$ cat src/rtl/xfipcs_async_qual.sv
// xfipcs_async_qual
// Level qualifier placed after the two-flop synchronizer. A new level on
// sync_in is accepted only after FILTER_LEN consecutive matching samples.
// Produces a filtered level, one-cycle rise/fall pulses and saturating
// counters of accepted transitions and aborted qualifications.
module xfipcs_async_qual #(
  parameter int FILTER_LEN = 8,
  parameter int CNT_WIDTH  = 16,
  parameter int GLT_WIDTH  = 8
) (
  input  logic                 clk,
  input  logic                 rst,
  input  logic                 sync_in,
  input  logic                 clr_cnt,
  output logic                 level_out,
  output logic                 rise_pulse,
  output logic                 fall_pulse,
  output logic [CNT_WIDTH-1:0] chg_cnt,
  output logic [GLT_WIDTH-1:0] glt_cnt
);

  // qcnt holds 0..FILTER_LEN-1, so ceil(log2(FILTER_LEN)) bits suffice
  localparam int QW = (FILTER_LEN > 1) ? $clog2(FILTER_LEN) : 1;
  localparam logic [QW-1:0]        QMAX    = QW'(FILTER_LEN - 1);
  localparam logic [QW-1:0]        QONE    = QW'(1);
  localparam logic [CNT_WIDTH-1:0] CHG_ONE = CNT_WIDTH'(1);
  localparam logic [GLT_WIDTH-1:0] GLT_ONE = GLT_WIDTH'(1);

  typedef enum logic [1:0] {
    LOW_STABLE  = 2'd0,
    LOW_QUAL    = 2'd1,
    HIGH_STABLE = 2'd2,
    HIGH_QUAL   = 2'd3
  } state_t;

  state_t        state;
  logic [QW-1:0] qcnt;
  logic          accept;
  logic          abort;

  // Decode this cycle's counter events from the current state and sample
  always_comb begin
    accept = 1'b0;
    abort  = 1'b0;
    case (state)
      LOW_QUAL: begin
        accept = sync_in && (qcnt == QMAX);
        abort  = !sync_in;
      end
      HIGH_QUAL: begin
        accept = !sync_in && (qcnt == QMAX);
        abort  = sync_in;
      end
      default: begin
        accept = 1'b0;
        abort  = 1'b0;
      end
    endcase
  end

  // Qualification FSM with registered level and event pulses
  always_ff @(posedge clk or posedge rst) begin
    if (rst) begin
      state      <= LOW_STABLE;
      qcnt       <= '0;
      level_out  <= 1'b0;
      rise_pulse <= 1'b0;
      fall_pulse <= 1'b0;
    end else begin
      rise_pulse <= 1'b0;
      fall_pulse <= 1'b0;
      case (state)
        LOW_STABLE: begin
          if (sync_in) begin
            state <= LOW_QUAL;
            qcnt  <= QONE;
          end
        end
        LOW_QUAL: begin
          if (!sync_in) begin
            state <= LOW_STABLE;
            qcnt  <= '0;
          end else if (qcnt == QMAX) begin
            state      <= HIGH_STABLE;
            qcnt       <= '0;
            level_out  <= 1'b1;
            rise_pulse <= 1'b1;
          end else begin
            qcnt <= qcnt + QONE;
          end
        end
        HIGH_STABLE: begin
          if (!sync_in) begin
            state <= HIGH_QUAL;
            qcnt  <= QONE;
          end
        end
        HIGH_QUAL: begin
          if (sync_in) begin
            state <= HIGH_STABLE;
            qcnt  <= '0;
          end else if (qcnt == QMAX) begin
            state      <= LOW_STABLE;
            qcnt       <= '0;
            level_out  <= 1'b0;
            fall_pulse <= 1'b1;
          end else begin
            qcnt <= qcnt + QONE;
          end
        end
        default: begin
          state <= LOW_STABLE;
          qcnt  <= '0;
        end
      endcase
    end
  end

  // Saturating transition counter; a clear wins over a same-cycle event
  always_ff @(posedge clk or posedge rst) begin
    if (rst) begin
      chg_cnt <= '0;
    end else if (clr_cnt) begin
      chg_cnt <= '0;
    end else if (accept && (chg_cnt != {CNT_WIDTH{1'b1}})) begin
      chg_cnt <= chg_cnt + CHG_ONE;
    end
  end

  // Saturating glitch counter; a clear wins over a same-cycle event
  always_ff @(posedge clk or posedge rst) begin
    if (rst) begin
      glt_cnt <= '0;
    end else if (clr_cnt) begin
      glt_cnt <= '0;
    end else if (abort && (glt_cnt != {GLT_WIDTH{1'b1}})) begin
      glt_cnt <= glt_cnt + GLT_ONE;
    end
  end

endmodule

$ cat config.mk
export PLATFORM = ihp-sg13g2
export DESIGN_NAME = xfipcs_async_qual
export DESIGN_NICKNAME = d
export VERILOG_FILES = /design/src/rtl/xfipcs_async_qual.sv
export SDC_FILE = /design/constraint.sdc
export NUM_CORES = 1
export LEC_CHECK = 0
export ABC_AREA = 1
export ABC_CLOCK_PERIOD_IN_PS = 3000
export BUFFER_PORTS_ARGS = -buffer_cell sg13g2_buf_2
export CAP_MARGIN = 20
export CORE_MARGIN = 20
export CORE_UTILIZATION = 42
export CTS_BUF_LIST = sg13g2_buf_8
export CTS_CLUSTER_DIAMETER = 30
export DETAILED_ROUTE_END_ITERATION = 8
export HOLD_SLACK_MARGIN = 0.06
export SETUP_SLACK_MARGIN = 0.05
export SYNTH_ARGS = -nofsm -noshare
export SYNTH_HDL_FRONTEND = slang
export SYNTH_SLANG_ARGS = --single-unit
$ cat constraint.sdc
create_clock -name clk -period 3 [get_ports clk]
set_clock_uncertainty 0.1 [all_clocks]
set_input_delay 0.15 -clock clk [delete_from_list [all_inputs] [get_ports clk]]
set_output_delay 0.15 -clock clk [all_outputs]
set_load 0.02 [all_outputs]
==> impl_results.md <==
* All-Layer GR Usage at 0.04873
* Maximum fanout along the worst path at 8
* Largest family of logic cells by synthesized area: simple AND/OR/NAND/NOR gates
* Cell count after synthesis at 196
* Pwr per Cell Area at 298.5 mW/mm^2
* Vias per std cell at 5.720
* Slew headroom at 0.8956
* Core area at 0.006668 mm^2
* Placed Cells at 233
* Initial antenna violation count at 0
* Layout Nets at 249
* Setup TNS at 0 ps
* Post-CTS Setup Repair Bufs at 0
* Via Count at 1390
* Area delta synth->final at 17.41%
* Largest net degree at the start of global routing at 9
* Initial Util at 0.4484
* Post-synthesis compound-gate area fraction at 0.04672
* WL final at 5.105 mm
* Worst Path Arrival at 2270 ps
* Clock tree root buffer cell: buf_8
* Post-Syn Area at 0.002990 mm^2
* VDD IR max at 1.688 mV
* RSZ-0062 raised after global routing: no
* Max Slew Vio Count at 0
* Worst Setup Start Kind: flop
* Num CTS Buffers at 9
* Netlist cell types at 23
* Max-fanout violation count at 0
* Setup violations, final at 0
* Clock Path Buffers at 2
* Hold Path Class: in2reg
* Antenna cells at 0
* H-tree levels at 3
* Final Power at 1048 uW
* Tcrit/Tclk final at 0.7752
* DR WL/cell at 21.01 um
* Register area share after synthesis at 0.5243
* Drt first pass iters at 4
* Worst-skew pair later-pin latency at 170 ps
* Ys flop type: dfrbpq_1
* CTS tree: done
* Post-synthesis xor/xnor area fraction at 0.02913
* Final Wtd Congestion at 0.4816
* Flops & latches, synth at 32
* Reg2Reg Depth at 12
* YS warnings at 1
* Final cell count without fillers at 243
* Row count at 21
* Final Hold Viols at 0
* Die height at 124.4 um
* Die area at 0.01547 mm^2
* R2R Path End: chg_cnt[2]
* Syn_area_per_cell at 15.26 um^2
* Fmax at 430.0 MHz
* Tap cells at 0
* Io pins at 31
* Max cap viols at 0
* CTS clk-pin slew, worst paths at 30 ps
* Final min period at 2326 ps
* Internal reg-to-reg setup slack at 670 ps
* PortBufs at 30
* 1st-iter DRT viols at 76
* CP Class: reg2reg
* CP required at 2940 ps
* Static Leakage at 0.2109 uW
* Hold Crit Start: clr_cnt
* CTS sink cnt at 32
* Crit path to: chg_cnt[2]
* Grt ovf at 0
* Reg-to-reg startpoint: chg_cnt[0]
* Dpl hpwl at 3.981 mm
* Post-synthesis mux area share at 0
* Resize count post-CTS at 0
* Share of cells above drive strength 1 at 0.1852
* Most common cell after layout, fill and taps aside: dfrbpq_1
* Worst slew pin tran at 261.7 ps
* Die width at 124.4 um
* Post-route ant nets at 0
* Number of global-route vias before repair at 1422
* Simple-gate share of the synthesized area at 0.3325
* Commonest cells after routing, fill and taps aside: dfrbpq_1, nand2_1, buf_2
* CP Launch Point: chg_cnt[0]
* Status: finished, final reports clean
* DRC violations left at 0
* Post-CTS Hold Fix Bufs at 1
* CP endpoint kind: flop
* Global-route wire length before repair at 8.337 mm
* Net Count, Synth at 200
==> how the worst min path moves through the flow <==
stage / endpoint / slack [ps] / cells after the start
2_1_floorplan: fall_pulse / 110 / 1
3_3_place_gp: rise_pulse / 190 / 1
3_5_place_dp: rise_pulse / 190 / 1
4_1_cts: chg_cnt[14] / 100 / 4
5_1_grt: chg_cnt[14] / 140 / 4
6_report: chg_cnt[14] / 110 / 4
==> kinds of logic after synthesis <==
family                 Yosys count
buffers and inverters           29
AO/OA/AOI/OAI                   15
flip-flops                      32
XOR/XNOR                         6
AND/OR/NAND/NOR                114
==> sequential cells by signal, indices dropped and copies added, names as in the netlist <==
name / count
chg_cnt: 16
fall_pulse: 1
glt_cnt: 8
level_out: 1
qcnt: 3
rise_pulse: 1
state: 2
==> through the flow <==
stage | hold WS, ps | utilization | worst slack, ps | instance area (um^2)
finish | 108.4 | 0.5265 | 674.3 | 3511
floorplan | 108.1 | - | 1182 | 2990
CTS | 97.29 | 0.5265 | 700.0 | 3511
detailed placement | 187.4 | 0.4922 | 698.3 | 3282
global route | 140.9 | 0.5265 | 403.1 | 3511
global placement | 185.8 | 0.4922 | 856.6 | 3282
==> cell type report <==
type                       count  area [um^2]
sequential                    32         1568
multi-input combinational    135         1221
inverter                      22        119.8
clock buffer                   9        212.3
timing repair buffer          45        390.1
fill                         397         3157
==> where the power goes <==
group	switching [uW]	internal, uW
Combinational	46.7	30.4
Sequential	15.7	621
Clock	115	219
Total	178	870
==> cell usage after synthesis (all sizes together) (3+ instances only) <==
library cell	n	share of area
inv	22	0.040
nand2	32	0.080
dfrbpq	32	0.52
nor2b	8	0.024
o21ai	5	0.015
a21oi	9	0.027
nor3	13	0.047
buf	7	0.027
nor4	3	0.011
nand3	20	0.061
nor2	22	0.055
xnor2	4	0.019
nand4	11	0.040
==> worst max-delay path: stages (launching register included) <==
cell,delay (ps)
dfrbpq_1,230
nand2_2,90
nor3_2,90
nand4_1,250
nor3_2,210
nand4_1,280
nor3_2,160
nand3_1,240
buf_1,190
buf_1,160
nand2_1,70
nand2_1,50
a21oi_1,80
==> routing by layer <==
metal | GRT usage | share of wire | wire [um]
Metal5 | 0 | 0 | 0
Metal4 | 0 | 0.014 | 69
Metal3 | 0.06923 | 0.41 | 2085
Metal2 | 0.1340 | 0.58 | 2950
Note: power is estimated with default switching activity, not from simulation.
